This design was run with a modified .lib file in place of the original IHP SG13G2 PDK's. Gate delays, capacitances and power were changed (see the excerpt below), so these are not the results of the original IHP SG13G2. The PDK's .lef, .gds and wire RC files are unchanged.

$ cat src/rtl/pipe_hazard_ctrl.sv
// Hazard control beside IF/ID and ID/EX: forwarding selects, load-use stall and redirect flush.
// Outputs are combinational (zero latency); stall holds IF/ID and bubbles ID/EX, flush clears both.
module pipe_hazard_ctrl #(
    parameter int N_STAGES     = 3,
    parameter int ADDR_W       = 5,
    parameter int LOAD_LAT     = 1,
    parameter int FLUSH_CYCLES = 2,
    parameter int SEL_W        = $clog2(N_STAGES + 1),
    parameter int CNT_W        = 32
) (
    input  logic              clk,
    input  logic              reset,
    input  logic              id_valid_i,
    input  logic [ADDR_W-1:0] id_rs_i,
    input  logic [ADDR_W-1:0] id_rt_i,
    input  logic              id_uses_rs_i,
    input  logic              id_uses_rt_i,
    input  logic              id_reg_write_i,
    input  logic              id_mem_read_i,
    input  logic [ADDR_W-1:0] id_dest_i,
    input  logic              redirect_i,
    output logic              stall_o,
    output logic              flush_o,
    output logic [SEL_W-1:0]  fwd_rs_o,
    output logic [SEL_W-1:0]  fwd_rt_o,
    output logic [CNT_W-1:0]  stall_cnt_o,
    output logic [CNT_W-1:0]  flush_cnt_o
);

    localparam int FC_W = (FLUSH_CYCLES > 1) ? $clog2(FLUSH_CYCLES) : 1;

    typedef enum logic {S_IDLE, S_FLUSH} state_t;

    logic              r_v    [1:N_STAGES];
    logic              r_rw   [1:N_STAGES];
    logic              r_mr   [1:N_STAGES];
    logic [ADDR_W-1:0] r_dest [1:N_STAGES];

    state_t            r_state;
    state_t            w_state_nxt;
    logic [FC_W-1:0]   r_cnt;
    logic [FC_W-1:0]   w_cnt_nxt;

    logic [SEL_W-1:0]  w_rs_sel;
    logic [SEL_W-1:0]  w_rt_sel;
    logic              w_rs_mr;
    logic              w_rt_mr;
    logic              w_rs_lu;
    logic              w_rt_lu;
    logic              w_issue;

    // Scan oldest to youngest so the youngest matching producer overwrites the result.
    always_comb begin
        w_rs_sel = '0;
        w_rs_mr  = 1'b0;
        w_rt_sel = '0;
        w_rt_mr  = 1'b0;
        for (int k = N_STAGES; k >= 1; k--) begin
            if (r_v[k] && r_rw[k] && (r_dest[k] == id_rs_i) && (id_rs_i != '0)) begin
                w_rs_sel = SEL_W'(k);
                w_rs_mr  = r_mr[k];
            end
            if (r_v[k] && r_rw[k] && (r_dest[k] == id_rt_i) && (id_rt_i != '0)) begin
                w_rt_sel = SEL_W'(k);
                w_rt_mr  = r_mr[k];
            end
        end
    end

    assign w_rs_lu  = id_uses_rs_i && w_rs_mr && (w_rs_sel <= SEL_W'(LOAD_LAT));
    assign w_rt_lu  = id_uses_rt_i && w_rt_mr && (w_rt_sel <= SEL_W'(LOAD_LAT));

    assign fwd_rs_o = id_uses_rs_i ? w_rs_sel : '0;
    assign fwd_rt_o = id_uses_rt_i ? w_rt_sel : '0;
    assign flush_o  = redirect_i || (r_state == S_FLUSH);
    assign stall_o  = id_valid_i && !flush_o && (w_rs_lu || w_rt_lu);
    assign w_issue  = !stall_o && !flush_o;

    always_ff @(posedge clk) begin
        if (!reset) begin
            for (int k = 1; k <= N_STAGES; k++) begin
                r_v[k]    <= 1'b0;
                r_rw[k]   <= 1'b0;
                r_mr[k]   <= 1'b0;
                r_dest[k] <= '0;
            end
        end else begin
            r_v[1]    <= w_issue && id_valid_i;
            r_rw[1]   <= w_issue && id_reg_write_i;
            r_mr[1]   <= w_issue && id_mem_read_i;
            r_dest[1] <= w_issue ? id_dest_i : '0;
            for (int k = 2; k <= N_STAGES; k++) begin
                r_v[k]    <= r_v[k-1];
                r_rw[k]   <= r_rw[k-1];
                r_mr[k]   <= r_mr[k-1];
                r_dest[k] <= r_dest[k-1];
            end
        end
    end

    // A redirect always reloads, so a pulse during a window restarts it.
    always_comb begin
        w_state_nxt = r_state;
        w_cnt_nxt   = r_cnt;
        if (redirect_i) begin
            w_cnt_nxt   = FC_W'(FLUSH_CYCLES - 1);
            w_state_nxt = (FLUSH_CYCLES > 1) ? S_FLUSH : S_IDLE;
        end else if (r_state == S_FLUSH) begin
            w_cnt_nxt = r_cnt - FC_W'(1);
            if (r_cnt == FC_W'(1)) begin
                w_state_nxt = S_IDLE;
            end
        end
    end

    always_ff @(posedge clk) begin
        if (!reset) begin
            r_state <= S_IDLE;
            r_cnt   <= '0;
        end else begin
            r_state <= w_state_nxt;
            r_cnt   <= w_cnt_nxt;
        end
    end

    always_ff @(posedge clk) begin
        if (!reset) begin
            stall_cnt_o <= '0;
            flush_cnt_o <= '0;
        end else begin
            if (stall_o && (stall_cnt_o != '1)) begin
                stall_cnt_o <= stall_cnt_o + CNT_W'(1);
            end
            if (redirect_i && (flush_cnt_o != '1)) begin
                flush_cnt_o <= flush_cnt_o + CNT_W'(1);
            end
        end
    end

endmodule

$ cat config.mk
export PLATFORM = ihp-sg13g2
export DESIGN_NAME = pipe_hazard_ctrl
export DESIGN_NICKNAME = d
export VERILOG_FILES = /design/src/rtl/pipe_hazard_ctrl.sv
export SDC_FILE = /design/constraint.sdc
export NUM_CORES = 1
export LEC_CHECK = 0
export BUFFER_PORTS_ARGS = -buffer_cell sg13g2_buf_4
export CAP_MARGIN = 5
export CORE_MARGIN = 25
export CORE_UTILIZATION = 36
export DETAILED_ROUTE_END_ITERATION = 8
export LIB_FILES = /design/modified/sg13g2_stdcell_typ_1p20V_25C.lib
export PLACE_DENSITY_LB_ADDON = 0.25
export RECOVER_POWER = 25
export SYNTH_ARGS = -nofsm -noshare
export SYNTH_HDL_FRONTEND = slang
export SYNTH_SLANG_ARGS = --single-unit
$ cat constraint.sdc
create_clock -name clk -period 2.5 [get_ports clk]
set_clock_uncertainty 0.2 [all_clocks]
set_input_delay 0.25 -clock clk [delete_from_list [all_inputs] [get_ports clk]]
set_output_delay 0.25 -clock clk [all_outputs]
set_load 0.05 [all_outputs]
$ cat ihp-sg13g2_excerpts/config.mk
# From ihp-sg13g2/config.mk (excerpt)
# A value set with ?= is a default, which the design's own settings replace.
export DONT_USE_CELLS += \
sg13g2_lgcp_1 \
sg13g2_sighold \
sg13g2_slgcp_1 \
sg13g2_dfrbp_2
export IO_PLACER_V ?= Metal2
export IO_PLACER_H ?= Metal3
export CORE_MARGIN ?= 17.5
export PLACE_DENSITY ?= 0.65
export MIN_ROUTING_LAYER    ?= Metal2
export MAX_ROUTING_LAYER    ?= Metal5
$ cat ihp-sg13g2_excerpts/tech.lef
# From ihp-sg13g2/lef/sg13g2_tech.lef (excerpt)
LAYER Metal1
  TYPE ROUTING ;
  DIRECTION HORIZONTAL ;
  PITCH 0.42 ;
  WIDTH 0.16 ;
END Metal1
LAYER Metal2
  TYPE ROUTING ;
  DIRECTION VERTICAL ;
  PITCH 0.48 ;
  WIDTH 0.20 ;
END Metal2
LAYER Metal3
  TYPE ROUTING ;
  DIRECTION HORIZONTAL ;
  PITCH 0.42 ;
  WIDTH 0.20 ;
END Metal3
LAYER Metal4
  TYPE ROUTING ;
  DIRECTION VERTICAL ;
  PITCH 0.48 ;
  WIDTH 0.20 ;
END Metal4
LAYER Metal5
  TYPE ROUTING ;
  DIRECTION HORIZONTAL ;
  PITCH 0.42 ;
  WIDTH 0.20 ;
END Metal5
# From ihp-sg13g2/lef/sg13g2_stdcell.lef (excerpt)
SITE CoreSite
  CLASS CORE ;
  SIZE 0.48 BY 3.78 ;
END CoreSite
$ cat ihp-sg13g2_excerpts/setRC.tcl
# From ihp-sg13g2/setRC.tcl (excerpt)
# kohm/um and pF/um, for estimates until the routed wires are extracted.
set_layer_rc -layer Metal2 -resistance 2.53519E-03 -capacitance 1.69121E-04
set_layer_rc -layer Metal3 -resistance 1.54329E-03 -capacitance 1.82832E-04
set_layer_rc -layer Metal4 -resistance 6.31424E-04 -capacitance 1.66454E-04
set_layer_rc -layer Metal5 -resistance 6.84051E-04 -capacitance 8.57431E-05
set_wire_rc -signal -resistance 2.07259E-03 -capacitance 1.73072E-04
set_wire_rc -clock -resistance 2.48603E-03 -capacitance 1.44812E-04
$ cat ihp-sg13g2_excerpts/modified/cells.lib
/* modified .lib: these are not the original PDK's values */
/* Excerpt of the modified library that the flow read. It holds, for a selection of cell families,
   the type with the most total area after synthesis of run 1. It also covers part of the worst
   setup path after layout of run 1. Some of that path's arcs have their delay table, with only the
   index points near the path's slews and loads. Of an arc's conditions, only those that set its
   delay on the path are kept. Further tables are examples, with their first few index points only.
   Everything else is left out. */
/* /design/modified/sg13g2_stdcell_typ_1p20V_25C.lib (modified) */
library (sg13g2_stdcell_typ_1p20V_25C) {
  delay_model : table_lookup;
  capacitive_load_unit (1,pf);
  leakage_power_unit : "1pW";
  time_unit : "1ns";
  voltage_unit : "1V";
  nom_voltage : 1.2;
  power_lut_template (POWER_7x7ds1) {
    variable_1 : input_transition_time;
    variable_2 : total_output_net_capacitance;
  }
  lu_table_template (TIMING_DELAY_7x7ds1) {
    variable_1 : input_net_transition;
    variable_2 : total_output_net_capacitance;
  }
  power_lut_template (passive_POWER_7x1ds1) {
    variable_1 : input_transition_time;
  }
  cell (sg13g2_a21oi_1) {
    area : 9.072;
    cell_leakage_power : 174.005;
    pin (Y) {
      direction : "output";
      function : "!((A1*A2)+B1)";
    }
    pin (A1) {
      direction : "input";
      capacitance : 0.00295364;
    }
    pin (A2) {
      direction : "input";
      capacitance : 0.0029885;
    }
    pin (B1) {
      direction : "input";
      capacitance : 0.00282072;
    }
  }
  cell (sg13g2_a221oi_1) {
    area : 14.5152;
    pin (Y) {
      direction : "output";
      function : "!((A1*A2)+(B1*B2)+C1)";
      timing () {
        related_pin : "A1";
        timing_sense : negative_unate;
        timing_type : combinational;
        when : "(A2 * B1 * !B2 * !C1)";
        cell_rise (TIMING_DELAY_7x7ds1) {
          index_1 ("0.0966, 0.174, 0.3294");
          index_2 ("0.001, 0.0234");
          values ( \
            "0.0810822, 0.20268", \
            "0.0928866, 0.216452", \
            "0.109835, 0.241171" \
          );
        }
      }
    }
    pin (A1) {
      direction : "input";
      capacitance : 0.00290722;
    }
    pin (A2) {
      direction : "input";
      capacitance : 0.00294242;
    }
    pin (B1) {
      direction : "input";
      capacitance : 0.00286604;
    }
    pin (B2) {
      direction : "input";
      capacitance : 0.00296018;
    }
    pin (C1) {
      direction : "input";
      capacitance : 0.00279878;
    }
  }
  cell (sg13g2_and2_1) {
    area : 9.072;
    cell_leakage_power : 167.884;
    pin (X) {
      direction : "output";
      function : "(A*B)";
      timing () {
        related_pin : "A";
        timing_sense : positive_unate;
        timing_type : combinational;
        cell_rise (TIMING_DELAY_7x7ds1) {
          index_1 ("0.0186, 0.0966, 0.174");
          index_2 ("0.001, 0.0234, 0.039");
          values ( \
            "0.0444193, 0.0905049, 0.119786", \
            "0.0659864, 0.112724, 0.141954", \
            "0.0801394, 0.127431, 0.156812" \
          );
        }
      }
      internal_power () {
        related_pin : "B";
        rise_power (POWER_7x7ds1) {
          index_1 ("0.0186, 0.0966, 0.174");
          index_2 ("0.001, 0.0234, 0.039");
          values ( \
            "0.00572132, 0.006016, 0.00601772", \
            "0.00554082, 0.0058046, 0.00587514", \
            "0.00550794, 0.00572782, 0.00575328" \
          );
        }
      }
    }
    pin (A) {
      direction : "input";
      capacitance : 0.00277139;
    }
    pin (B) {
      direction : "input";
      capacitance : 0.00276437;
    }
  }
  cell (sg13g2_buf_1) {
    area : 7.2576;
    cell_leakage_power : 109.214;
    pin (X) {
      direction : "output";
      function : "A";
      timing () {
        related_pin : "A";
        timing_sense : positive_unate;
        timing_type : combinational;
        cell_rise (TIMING_DELAY_7x7ds1) {
          index_1 ("0.0186, 0.0966, 0.174");
          index_2 ("0.0234, 0.039, 0.0648");
          values ( \
            "0.08418, 0.11599, 0.168498", \
            "0.108936, 0.140799, 0.193224", \
            "0.124669, 0.15647, 0.208984" \
          );
        }
      }
    }
    pin (A) {
      direction : "input";
      capacitance : 0.00233129;
    }
  }
  cell (sg13g2_dfrbpq_1) {
    area : 48.9888;
    cell_leakage_power : 612.619;
    pin (Q) {
      direction : "output";
      function : "IQ";
      timing () {
        related_pin : "CLK";
        timing_sense : non_unate;
        timing_type : rising_edge;
        cell_rise (TIMING_DELAY_7x7ds1) {
          index_1 ("0.0186, 0.0966, 0.174");
          index_2 ("0.0234, 0.039, 0.0648");
          values ( \
            "0.223772, 0.267521, 0.340109", \
            "0.262299, 0.306165, 0.378392", \
            "0.288102, 0.331958, 0.404174" \
          );
        }
      }
    }
    pin (CLK) {
      direction : "input";
      capacitance : 0.00329592;
      internal_power () {
        rise_power (passive_POWER_7x1ds1) {
          index_1 ("0.0186, 0.0966, 0.174");
          values ( \
            "0.00618621, 0.00596988, 0.00598466" \
          );
        }
      }
    }
    pin (D) {
      direction : "input";
      capacitance : 0.00168935;
    }
    pin (RESET_B) {
      direction : "input";
      capacitance : 0.00605313;
    }
    ff (IQ,IQN) {
      clear : "RESET_B'";
      clocked_on : "CLK";
      next_state : "D";
    }
  }
  cell (sg13g2_inv_1) {
    area : 5.4432;
    cell_leakage_power : 65.5233;
    pin (Y) {
      direction : "output";
      function : "!(A)";
      timing () {
        related_pin : "A";
        timing_sense : negative_unate;
        timing_type : combinational;
        cell_rise (TIMING_DELAY_7x7ds1) {
          index_1 ("0.0186, 0.0966");
          index_2 ("0.001, 0.0234");
          values ( \
            "0.0115162, 0.0475423", \
            "0.0223067, 0.0713322" \
          );
        }
      }
    }
    pin (A) {
      direction : "input";
      capacitance : 0.0025807;
    }
  }
  cell (sg13g2_mux2_1) {
    area : 18.144;
    cell_leakage_power : 209.388;
    pin (X) {
      direction : "output";
      function : "(!S*A0)+(S*A1)";
      timing () {
        related_pin : "S";
        timing_sense : negative_unate;
        timing_type : combinational;
        when : "(A0 * !A1)";
        cell_rise (TIMING_DELAY_7x7ds1) {
          index_1 ("0.0186, 0.0966");
          index_2 ("0.001, 0.0234, 0.039");
          values ( \
            "0.0878271, 0.140451, 0.17365", \
            "0.113136, 0.165839, 0.199049" \
          );
        }
      }
    }
    pin (A0) {
      direction : "input";
      capacitance : 0.00250249;
    }
    pin (A1) {
      direction : "input";
      capacitance : 0.00259615;
    }
    pin (S) {
      direction : "input";
      capacitance : 0.00454528;
    }
  }
  cell (sg13g2_nand2_1) {
    area : 7.2576;
    pin (Y) {
      direction : "output";
      function : "!(A*B)";
      timing () {
        related_pin : "B";
        timing_sense : negative_unate;
        timing_type : combinational;
        cell_fall (TIMING_DELAY_7x7ds1) {
          index_1 ("0.0966, 0.174");
          index_2 ("0.001, 0.0234");
          values ( \
            "0.0459647, 0.127096", \
            "0.0569578, 0.151196" \
          );
        }
      }
    }
    pin (A) {
      direction : "input";
      capacitance : 0.00317452;
    }
    pin (B) {
      direction : "input";
      capacitance : 0.00327593;
    }
  }
  cell (sg13g2_nand4_1) {
    area : 10.8864;
    cell_leakage_power : 134.611;
    pin (Y) {
      direction : "output";
      function : "!(A*B*C*D)";
    }
    pin (A) {
      direction : "input";
      capacitance : 0.00315813;
    }
    pin (B) {
      direction : "input";
      capacitance : 0.00331137;
    }
    pin (C) {
      direction : "input";
      capacitance : 0.00333198;
    }
    pin (D) {
      direction : "input";
      capacitance : 0.00329927;
    }
  }
  cell (sg13g2_nor2_1) {
    area : 7.2576;
    cell_leakage_power : 84.582;
    pin (Y) {
      direction : "output";
      function : "!(A+B)";
    }
    pin (A) {
      direction : "input";
      capacitance : 0.00282783;
    }
    pin (B) {
      direction : "input";
      capacitance : 0.00271473;
    }
  }
  cell (sg13g2_nor4_2) {
    area : 21.7728;
    pin (Y) {
      direction : "output";
      function : "!(A+B+C+D)";
      timing () {
        related_pin : "B";
        timing_sense : negative_unate;
        timing_type : combinational;
        cell_rise (TIMING_DELAY_7x7ds1) {
          index_1 ("0.0186, 0.0966");
          index_2 ("0.001, 0.0468");
          values ( \
            "0.0744814, 0.266846", \
            "0.0922404, 0.285536" \
          );
        }
      }
    }
    pin (A) {
      direction : "input";
      capacitance : 0.00535576;
    }
    pin (B) {
      direction : "input";
      capacitance : 0.00531696;
    }
    pin (C) {
      direction : "input";
      capacitance : 0.00527502;
    }
    pin (D) {
      direction : "input";
      capacitance : 0.00514659;
    }
  }
  cell (sg13g2_o21ai_1) {
    area : 9.072;
    cell_leakage_power : 117.775;
    pin (Y) {
      direction : "output";
      function : "!((A1+A2)*B1)";
      timing () {
        related_pin : "A1";
        timing_sense : negative_unate;
        timing_type : combinational;
        cell_rise (TIMING_DELAY_7x7ds1) {
          index_1 ("0.0186, 0.0966, 0.174");
          index_2 ("0.001, 0.0234, 0.039");
          values ( \
            "0.0501311, 0.16772, 0.248238", \
            "0.0715112, 0.192024, 0.272754", \
            "0.085413, 0.212824, 0.293849" \
          );
        }
      }
    }
    pin (A1) {
      direction : "input";
      capacitance : 0.00380985;
    }
    pin (A2) {
      direction : "input";
      capacitance : 0.00377488;
    }
    pin (B1) {
      direction : "input";
      capacitance : 0.00362688;
    }
  }
  cell (sg13g2_or2_1) {
    area : 9.072;
    cell_leakage_power : 110.299;
    pin (X) {
      direction : "output";
      function : "(A+B)";
      timing () {
        related_pin : "A";
        timing_sense : positive_unate;
        timing_type : combinational;
        cell_rise (TIMING_DELAY_7x7ds1) {
          index_1 ("0.0186, 0.0966, 0.174");
          index_2 ("0.001, 0.0234");
          values ( \
            "0.0445297, 0.0966494", \
            "0.073889, 0.126422", \
            "0.0928226, 0.146043" \
          );
        }
      }
    }
    pin (A) {
      direction : "input";
      capacitance : 0.00224656;
    }
    pin (B) {
      direction : "input";
      capacitance : 0.00209038;
    }
  }
  cell (sg13g2_tiehi) {
    area : 7.2576;
    cell_leakage_power : 69.6793;
    pin (L_HI) {
      direction : "output";
      function : "1";
    }
  }
  cell (sg13g2_xor2_1) {
    area : 14.5152;
    cell_leakage_power : 166.335;
    pin (X) {
      direction : "output";
      function : "(A^B)";
      timing () {
        related_pin : "A";
        timing_sense : non_unate;
        timing_type : combinational;
        cell_fall (TIMING_DELAY_7x7ds1) {
          index_1 ("0.0966, 0.174");
          index_2 ("0.001, 0.0234");
          values ( \
            "0.048381, 0.116398", \
            "0.0609366, 0.137722" \
          );
        }
      }
      internal_power () {
        related_pin : "B";
        rise_power (POWER_7x7ds1) {
          index_1 ("0.0186, 0.0966");
          index_2 ("0.001, 0.0234, 0.039");
          values ( \
            "0.00601146, 0.00565724, 0.00547412", \
            "0.00542192, 0.00537496, 0.00525664" \
          );
        }
      }
    }
    pin (A) {
      direction : "input";
      capacitance : 0.0053431;
    }
    pin (B) {
      direction : "input";
      capacitance : 0.00477612;
    }
  }
}
(results with the modified .lib)
The excerpt's cells in the synthesized netlist of run 1

Instances and area:

| cell                          | count | total area (um^2) |
|---|---|---|
| dfrbpq_1                      | 88    | 4311.0 |
| xor2_1                        | 38    | 551.6 |
| and2_1                        | 53    | 480.8 |
| nor2_1                        | 58    | 420.9 |
| mux2_1                        | 19    | 344.7 |
| nand4_1                       | 27    | 293.9 |
| nand2_1                       | 26    | 188.7 |
| a21oi_1                       | 18    | 163.3 |
| buf_1                         | 19    | 137.9 |
| a221oi_1                      | 8     | 116.1 |
| inv_1                         | 20    | 108.9 |
| o21ai_1                       | 7     | 63.5 |
| nor4_2                        | 2     | 43.5 |
| or2_1                         | 2     | 18.1 |
| tiehi                         | 1     | 7.3 |
| types not in the excerpt (19) | 134   | 1603.9 |
| all cells                     | 520   | 8854.2 |

Worst setup path after layout of run 1, arc by arc

Loads are pin plus wire capacitance. Wire resistance can move a delay away from a plain table lookup.

Kind: register to register
Launch clock arrival: 0.2115 ns

Arc by arc:

| cell     | timing arc | edge in and out | wire delay to the input (ns) | slew at the input (ns) | load (pF) | arc delay (ns) | arrival at the output (ns) |
|---|---|---|---|---|---|---|---|
| dfrbpq_1 | CLK->Q     | rise->rise      | 0.0000                       | 0.0194                 | 0.0273    | 0.2346         | 0.4461 |
| xor2_1   | A->X       | rise->fall      | 0.0007                       | 0.1176                 | 0.0079    | 0.0735         | 0.5203 |
| nor4_2   | B->Y       | fall->rise      | 0.0001                       | 0.0479                 | 0.0192    | 0.1575         | 0.6779 |
| nand3_1  | B->Y       | rise->fall      | 0.0003                       | 0.1491                 | 0.0479    | 0.3010         | 0.9792 |
| a221oi_1 | A1->Y      | fall->rise      | 0.0016                       | 0.3140                 | 0.0134    | 0.1804         | 1.1612 |
| buf_1    | A->X       | rise->rise      | 0.0002                       | 0.1426                 | 0.0336    | 0.1387         | 1.3001 |
| nand2_1  | B->Y       | rise->fall      | 0.0006                       | 0.1042                 | 0.0057    | 0.0644         | 1.3651 |
| mux2_1   | S->X       | fall->rise      | 0.0000                       | 0.0397                 | 0.0020    | 0.0971         | 1.4622 |

Data arrival time: 1.4622 ns
Required time: 2.3975 ns
Path slack: 0.9353 ns

(results with the modified .lib)
==> results of run 1 <==
[through the flow]
stage               worst slack (ns)  hold WS [ns]
floorplan                      1.060       0.03699
global route                  0.7759       0.04744
CTS                           0.9106       0.04481
finish                        0.9353       0.04805
global placement              0.8879       0.04090
detailed placement            0.8770       0.04365
[worst paths after layout]
check	from	end	slack (ns)	depth (start not counted)
max	r_dest[0][7]$_SDFF_PN0_	stall_cnt_o[13]$_SDFFE_PN0P_	0.94	7
min	r_v[0][1]$_DFF_P_	r_v[0][2]$_DFF_P_	0.05	1
max reg2reg	r_dest[0][7]$_SDFF_PN0_	stall_cnt_o[13]$_SDFFE_PN0P_	0.94	7
min reg2reg	r_v[0][1]$_DFF_P_	r_v[0][2]$_DFF_P_	0.05	1
[worst max-delay path, stage by stage (launching register included)]
cell and delay, ns:
dfrbpq_1 0.23, xor2_1 0.07, nor4_2 0.16, nand3_1 0.30, a221oi_1 0.18, buf_1 0.14
nand2_1 0.06, mux2_1 0.10
[kinds of logic (layout without fill, tap and decap cells)]
| family | count (synthesis) | after routing | share of synthesized area |
|---|---|---|---|
| other | 1 | 88 | 0.0008197 |
| buffers and inverters | 55 | 164 | 0.05246 |
| AOI/OAI and AO/OA | 42 | 42 | 0.05164 |
| DFF | 88 | 88 | 0.4869 |
| and+or+nand+nor | 260 | 260 | 0.2791 |
| xor gates and xnor gates | 55 | 55 | 0.09016 |
| muxes | 19 | 19 | 0.03893 |
[synth_stat cells, drive strengths merged]
| cell | count |
|---|---|
| dfrbpq | 88 |
| nor2 | 58 |
| and2 | 53 |
| xor2 | 38 |
| buf | 34 |
| nand3 | 28 |
| nand4 | 27 |
| nand2 | 26 |
| and4 | 21 |
| inv | 20 |
| a21oi | 19 |
| mux2 | 19 |
| xnor2 | 17 |
| nor4 | 13 |
| nor3 | 9 |
| a221oi | 8 |
| nor2b | 8 |
| a21o | 7 |
| and3 | 7 |
| o21ai | 7 |
| nand2b | 4 |
| nand3b | 3 |
| or2 | 2 |
| a22oi | 1 |
| dlygate4sd2 | 1 |
| or3 | 1 |
| tiehi | 1 |
[layout make-up]
type	instances	area (um2)
inverter	20	108.9
tie	88	638.7
multi-input combinational	376	4072
clock buffer	25	865.5
fill	1462	12750
sequential	88	4311
timing repair buffer	119	1430
[state kept, by name, summed over array words and instances (netlist names)]
register,cells
r_dest,15
r_state,1
r_mr,1
r_v,3
r_cnt,1
stall_cnt_o,32
flush_cnt_o,32
r_rw,3
[power by group through the flow]
stage               Clock (mW)  Sequential [mW]  Combinational [mW]
floorplan                    0             1.10              0.0595
global placement             0             1.10              0.0959
detailed placement           0             1.10              0.0984
CTS                       1.08             1.09               0.104
global route              1.14             1.09               0.118
finish                    1.05             1.09               0.105
[routing by layer]
metal / track usage / vias to the layer above
Metal5: 0 / -
Metal4: 0.001873 / 0
Metal3: 0.09100 / 61
Metal2: 0.1489 / 1761
Metal1: - / 2149
==> out/results.ini, run 1 <==
[outcome]
status=finished, violations left
violations=fanout limit

[route]
post_drt_wl_per_cell_um=25.26
top_layer=Metal4
dr_wl_metal4_um=408
wl_metal2_mm=9.821
vias_per_cell=5.546
drt-initial-drc-count=234
num_vias=3971
drt-total-wl_mm=18.09
ant_nets=0
dr.pass1.iters=4
drc=0
wl_metal3_mm=7.858

[synth]
synth.distinct_cells=34
synthTopCellsByArea=dfrbpq_1 49%, xor2_1 6.2%, and2_1 5.4%
synth_area_per_cell_um2=17.03
synth.ff_latch_count=88
yosysSeqAreaShare=0.4869
synth_top_area_share=0.4869
ys_warn_count=5
yosysTopAreaCell=dfrbpq_1
netlist_instances=520
syn_area_um2=8854

[power]
peakVddDrop_mv=2.693
power.total_mw=2.242
p_comb_frac=0.047
power_density_nw_per_um2=196.3
p_leak_nw=1012
switching_power_mw=0.5646
pwr-share-clk=0.467
switching_share=0.2518
seq_power_share=0.486
p_int_mw=1.677

[placement]
dp_cells=683
dpl_cell_area_um2=10600
io_buffers=92
place_congestion=0.5601
dpl.hpwl_mm=14.56

[floorplan]
num_rows=41
start_util=0.3662
die_w_um=206.8
coreArea_um2=24180
n_tap_cell=0
dieArea_um2=42780
ios=93
die_h_um=206.8

[cts]
cts_root_buf=buf_8
insertion_delay_ns=0.21
cts_num_sinks=88
cts_buffer_depth=2
h-tree-depth=4
cts_tree=built
cts_buffers=17
ctsResizeCount=0
clk_pin_slew_ns=0.02
post-cts-setup-buffer-count=0
holdBufCountCts=8

[layout]
drive_above_1_share=0.1383
nNetsFinal=733
post-route-util=0.4726
antenna_cells=0
final_area_um2=11430
final_cell_mix=88 x dfrbpq_1, 88 x tiehi, 76 x buf_4
area_growth_pct=29.04
stdcell_count=716

[global_route]
grt_pass1_vias=4171
grt_start_max_net_pins=17
grt_pass1_wl_mm=28.35
grtUsageTotal=0.05882
grt_overflow=0
antenna_found_initial=0

[sta]
setup_tns_ns=0
maxSlewHeadroom=0.8748
rsz0062_at_grt=no
post-route-min-period_ns=1.565
drv_slew=0
fmax_mhz=639.1
hold_violations=0
worstMarginPinSlew_ns=0.3140
finalCritPeriodShare=0.6259
drv_fanout=1
setup_viol=0

[setup_path]
worstSetupEndpointType=register
setup.worst_path.start_class=register
crit_type=register to register
cp_max_fo=8
required_ns=2.40
cp.arrival_ns=1.46

[worst_hold_path]
hp-class=register to register

[job]
drv_cap=0

Power figures use the tool's default switching activity.
==> run 2: changes to the inputs <==
--- a/config.mk
+++ b/config.mk
@@ -5,6 +5,7 @@
 export SDC_FILE = /design/constraint.sdc
 export NUM_CORES = 1
 export LEC_CHECK = 0
+export ABC_AREA = 1
 export BUFFER_PORTS_ARGS = -buffer_cell sg13g2_buf_4
 export CAP_MARGIN = 5
 export CORE_MARGIN = 25
==> constraint.sdc (replaced) <==
create_clock -name clk -period 1.6 [get_ports clk]
set_clock_uncertainty 0.2 [all_clocks]
set_input_delay 0.16 -clock clk [delete_from_list [all_inputs] [get_ports clk]]
set_output_delay 0.16 -clock clk [all_outputs]
set_load 0.05 [all_outputs]
(results with the modified .lib)
==> run 2 against run 1 <==
Effect of this change:
- the flow finishes with violations (fanout limit, setup timing)
- critical path type unchanged
- sequential share of layout area down 8.1 points
- global-route usage up 1.2 points
- largest power group unchanged
- area after synthesis up 0.96%
- sequential cell count unchanged
- critical path depth up 11
- combinational power up 130%
==> out/results.ini, run 2 <==
[outcome]
status=finished, violations left
violations=fanout limit, setup timing

[placement]
dpl.hpwl_mm=15.94
dp_slack_ns=-0.1715
place_congestion=0.5516
dpl_cell_area_um2=11750
io_buffers=92

[layout]
area_growth_pct=63.08
drive_above_1_share=0.3242
final_area_um2=14580
post-route-util=0.5993
reg_top3=flush_cnt_o x32, stall_cnt_o x32, r_dest x15
antenna_cells=0
final_cell_mix=191 x buf_1, 106 x inv_1, 90 x buf_4
n_fill_cell=1300
nNetsFinal=1065
final_common_cell=buf_1

[setup_path]
crit_type=register to register
worstSetupEndpointType=register
cp_max_fo=6
required_ns=1.50
setup.worst_path.start_class=register
cp.arrival_ns=1.83

[synth]
synth.most_common_cell=inv_1
synth_area_per_cell_um2=14.03
ys_warn_count=5
ys_dominant_reg_cell=dfrbpq_1
synthTopCellsByArea=dfrbpq_1 48%, a21oi_1 11%, inv_1 7.7%
yosysTopAreaCell=dfrbpq_1
netlist_instances=637
synth_top_area_share=0.4823
syn_area_um2=8940
synth.ff_latch_count=88
yosysSeqAreaShare=0.4823
synth.distinct_cells=30
synth_common_cells=127 x inv_1, 110 x a21oi_1, 91 x nor2_1

[cts]
insertion_delay_ns=0.22
cts_buffer_depth=2
cts_buffers=17
cts_num_sinks=88
h-tree-depth=4
clk_pin_slew_ns=0.02
cts_tree=built
cts_root_buf=buf_8

[sta]
drv_slew=0
finalCritPeriodShare=1.208
fmax_mhz=517.2
fin_ws_ns=-0.3334
worstMarginPinSlew_ns=0.2934
drv_fanout=1
rsz0062_at_grt=yes
maxSlewHeadroom=0.8830
post-route-min-period_ns=1.933
setup_tns_ns=-14.82
setup_viol=64
hold_violations=0

[power]
peakVddDrop_mv=5.916
p_leak_nw=837.0
power_density_nw_per_um2=249.5

[floorplan]
die_h_um=207.6
ios=93
n_tap_cell=0
dieArea_um2=43090
die_w_um=207.6
start_util=0.3675
num_rows=41
coreArea_um2=24330

[global_route]
grt_overflow=0
grtUsageTotal=0.07110
grt_start_max_net_pins=17
grt_pass1_vias=5461
antenna_found_initial=0
grt_pass1_wl_mm=35.15

[route]
num_vias=5384
post_drt_wl_per_cell_um=21.76
drt-initial-drc-count=350
top_layer=Metal5
wl_metal3_mm=9.178
ant_nets=0
vias_per_cell=5.103
drc=0
wl_metal2_mm=12.53
dr.pass1.iters=4
drt-total-wl_mm=22.96
dr_wl_metal4_mm=1.241

[job]
drv_cap=0

[worst_hold_path]
hp-class=register to register

==> run 2: final cells by class <==
type                       count  area (um2)  share of cell area
timing repair buffer         321        3569              0.2448
clock buffer                  32       916.3             0.06285
inverter                     128       736.6             0.05053
sequential                    88        4326              0.2967
tie                           88       638.7             0.04381
multi-input combinational    398        4393              0.3013
==> run 2: layer usage <==
layer   vias to the layer above  GRT usage
Metal1                     2835          -
Metal2                     2352     0.1858
Metal3                      191     0.1043
Metal4                        6   0.003622
Metal5                        -          0
==> run 2: worst max-delay path, cell delays in order (launching register included) <==
cell and delay (ns):
dfrbpq_2 0.19, nand2_2 0.05, nor3_2 0.09, nand4_1 0.11, buf_1 0.07, nor3_2 0.07, nand3_1 0.12, nor3_2 0.08
nand3_1 0.09, nor3_2 0.07, nand3_1 0.10, nor3_2 0.08, nand3_1 0.10, nor3_2 0.09, buf_2 0.08, buf_8 0.05
a21oi_2 0.07, xnor2_1 0.08, nor2_1 0.03
==> run 2: final timing paths <==
path | startpoint | to | slack [ns] | depth (start not counted)
setup / recovery | stall_cnt_o[1]$_SDFFE_PN0P_ | stall_cnt_o[23]$_SDFFE_PN0P_ | -0.33 | 18
hold / removal | r_v[0][1]$_DFF_P_ | r_v[0][2]$_DFF_P_ | 0.03 | 2
setup reg to reg | stall_cnt_o[1]$_SDFFE_PN0P_ | stall_cnt_o[23]$_SDFFE_PN0P_ | -0.33 | 18
hold reg to reg | r_v[0][1]$_DFF_P_ | r_v[0][2]$_DFF_P_ | 0.03 | 2
==> run 2: repair_timing <==
item                                    in CTS  in global routing
endpoints found under the setup margin      64                 67
pin swaps                                    9                 15
setup buffers                              118                 20
endpoints found under the hold margin       21                  0
hold buffers                                12                  0
resized for setup                          100                 75
==> run 2: cell families after synthesis <==
| kind of cell | after synthesis | share of synthesized area |
|---|---|---|
| compound gates | 129 | 0.1351 |
| xor+xnor | 23 | 0.03735 |
| buf+inv | 150 | 0.1037 |
| flops | 88 | 0.4823 |
| other cells | 1 | 0.0008119 |
| simple gates | 246 | 0.2407 |
==> run 2: where the power goes <==
part | switching, mW | internal, mW
logic | 0.162 | 0.0825
clock network | 0.785 | 0.909
registers | 0.00935 | 1.69
==> run 2: stage by stage <==
step           cells  power [mW]  hold slack [ns]
2_1_floorplan    724       1.835          0.02415
3_3_place_gp     891       1.899          0.02775
3_5_place_dp     891       1.902          0.03002
4_1_cts         1047       3.673          0.03129
5_1_grt         1055       3.797          0.04502
6_report        1055       3.638          0.03222
==> run 3: changes to the inputs <==
--- a/config.mk
+++ b/config.mk
@@ -6,11 +6,11 @@
 export NUM_CORES = 1
 export LEC_CHECK = 0
 export ABC_AREA = 1
-export BUFFER_PORTS_ARGS = -buffer_cell sg13g2_buf_4
 export CAP_MARGIN = 5
 export CORE_MARGIN = 25
 export CORE_UTILIZATION = 36
 export DETAILED_ROUTE_END_ITERATION = 8
+export DONT_BUFFER_PORTS = 1
 export LIB_FILES = /design/modified/sg13g2_stdcell_typ_1p20V_25C.lib
 export PLACE_DENSITY_LB_ADDON = 0.25
 export RECOVER_POWER = 25
(results with the modified .lib)
==> run 3 against run 2 <==
Effect of this change:
- the run still ends with fanout limit, setup timing unresolved
- clock power about the same
- hold slack better by 0.0056 ns
- combinational power down 11%
- utilization down 4.1 points
- count of clock-buffer cells in the layout unchanged
- sequential cell count unchanged
- register-to-register slack worse by 0.03 ns
- cell count down 3.2%
- global-route usage up 0.47 points
- first-iteration DRC count down 16%
- highest routed layer is now Metal4
==> out/results.ini, run 3 (synthesized netlist as in run 2, its figures left out) <==
[outcome]
status=finished, violations left
violations=fanout limit, setup timing

[worst_hold_path]
holdPathStages=2
min_to=r_v[0][2]$_DFF_P_
hp-start=r_v[0][1]$_DFF_P_
hp-class=register to register

[setup_path]
setup.worst_path.start_class=register
rr_startpoint=stall_cnt_o[0]$_SDFFE_PN0P_
worstSetupEndpointType=register
slowest_delay_ns=0.19
crit_type=register to register
required_ns=1.50
rr_endpoint=stall_cnt_o[14]$_SDFFE_PN0P_
cp_max_fo=4
cpMostUsedCell=buf_1
slowest_stage=dfrbpq_2
cp.arrival_ns=1.86
ff2ff_setup_slack_ns=-0.36
reg2regPathDepth=25
crit_path_start=stall_cnt_o[0]$_SDFFE_PN0P_

[sta]
drv_fanout=1
rsz0062_at_grt=yes
worstMarginPinSlew_ns=0.2615
fmax_mhz=509.8
maxSlewHeadroom=0.8957
setup_viol=64
post-route-min-period_ns=1.962
hold_slack_ns=0.03786
finalCritPeriodShare=1.226
fin_ws_ns=-0.3616
drv_slew=0
hold_violations=0

[layout]
drive_above_1_share=0.2125
reg_top3=flush_cnt_o x32, stall_cnt_o x32, r_dest x15
stdcell_count=1021
final_common_cell=buf_1
post-route-util=0.5581
final_cell_mix=242 x buf_1, 120 x inv_1, 88 x tiehi
multiInputGateArea_um2=4278
ff_latch_area_um2=4326
antenna_cells=0
area_growth_pct=51.86
n_fill_cell=1378
nNetsFinal=1031

[floorplan]
num_rows=41
n_tap_cell=0
die_h_um=207.6
coreArea_um2=24330
dieArea_um2=43090
die_w_um=207.6
start_util=0.3675
ios=93

[route]
ant_nets=0
vias_per_cell=5.257
post_drt_wl_per_cell_um=23.69
dr.pass1.iters=4
drt-initial-drc-count=294
num_vias=5367
drc=0
drt-total-wl_mm=24.18

[cts]
cts_buffer_depth=2
h-tree-depth=4
cts_root_buf=buf_8
cts_buffers=17
insertion_delay_ns=0.21
cts_tree=built
clk_pin_slew_ns=0.02
cts_num_sinks=88

[power]
power.total_mw=3.616
peakVddDrop_mv=3.787
p_leak_nw=885.5
power_density_nw_per_um2=266.4

[global_route]
grt_start_max_net_pins=17
grt_overflow=0
antenna_found_initial=0
grt_pass1_vias=5408
grtUsageTotal=0.07579
grt_pass1_wl_mm=36.60

[placement]
dp_cells=847
place_congestion=0.5544
dp_slack_ns=-0.2498
dpl.hpwl_mm=16.30
io_buffers=0

[job]
drv_cap=0

-- run 3: cell count changes in the layout (fill, tap and decap cells not counted), moves of 7 or more --
| cell | before | now |
|---|---|---|
| buf_1 | 191 | 242 |
| buf_8 | 25 | 18 |
| inv_2 | 22 | 8 |
| a21oi_1 | 29 | 42 |
| inv_1 | 106 | 120 |
| a21oi_2 | 83 | 70 |
| buf_4 | 90 | 13 |
-- run 3: timing repair --
item | in CTS | in global routing
pin swaps | 8 | 9
endpoints found under the hold margin | 37 | 0
hold buffers | 15 | 0
setup buffers | 120 | 17
endpoints found under the setup margin | 65 | 70
gates resized for setup | 40 | 90
-- run 3: worst max-delay path by stage --
| stage | endpoint | slack (ns) | cells past startpoint |
|---|---|---|---|
| floorplan | flush_cnt_o[20]$_SDFFE_PN0P_ | -0.27 | 16 |
| global placement | flush_cnt_o[26]$_SDFFE_PN0P_ | -0.21 | 17 |
| detailed placement | flush_cnt_o[26]$_SDFFE_PN0P_ | -0.25 | 17 |
| CTS | flush_cnt_o[18]$_SDFFE_PN0P_ | -0.23 | 18 |
| global route | stall_cnt_o[11]$_SDFFE_PN0P_ | -0.48 | 19 |
| finish | stall_cnt_o[14]$_SDFFE_PN0P_ | -0.36 | 25 |
-- run 3: worst max-delay path: cells and delay by family, from the launching register on --
| family | cells | cell delay [ns] |
|---|---|---|
| buffers and inverters | 16 | 0.78 |
| and+or+nand+nor | 8 | 0.63 |
| DFF | 1 | 0.19 |
| AOI/OAI and AO/OA | 1 | 0.04 |
-- run 3: through the flow --
stage               setup TNS, ns  cell area, um2
finish                     -19.27           13580
global route               -26.39           13580
CTS                        -10.31           12960
detailed placement         -11.17           10740
global placement           -8.447           10740
floorplan                  -13.92            9923
-- run 3: final cells by class --
cell class	count	area share
tie cells	88	0.04705
flip-flops and latches	88	0.3186
inverters	128	0.05239
repair buffers	287	0.1993
clock buffers	32	0.06750
multi-input cells	398	0.3152
-- run 3: power by group --
part | switching, mW | internal, mW
Clock | 0.791 | 0.909
Combinational | 0.149 | 0.0686
Sequential | 0.00965 | 1.69
-- run 3: routing by layer --
metal,up-vias,wire [um],part of all wire,track usage
Metal5,-,0,0,0
Metal4,0,1770,0.073,0.01345
Metal3,204,9322,0.39,0.1049
Metal2,2375,13090,0.54,0.1964
Metal1,2788,-,-,-
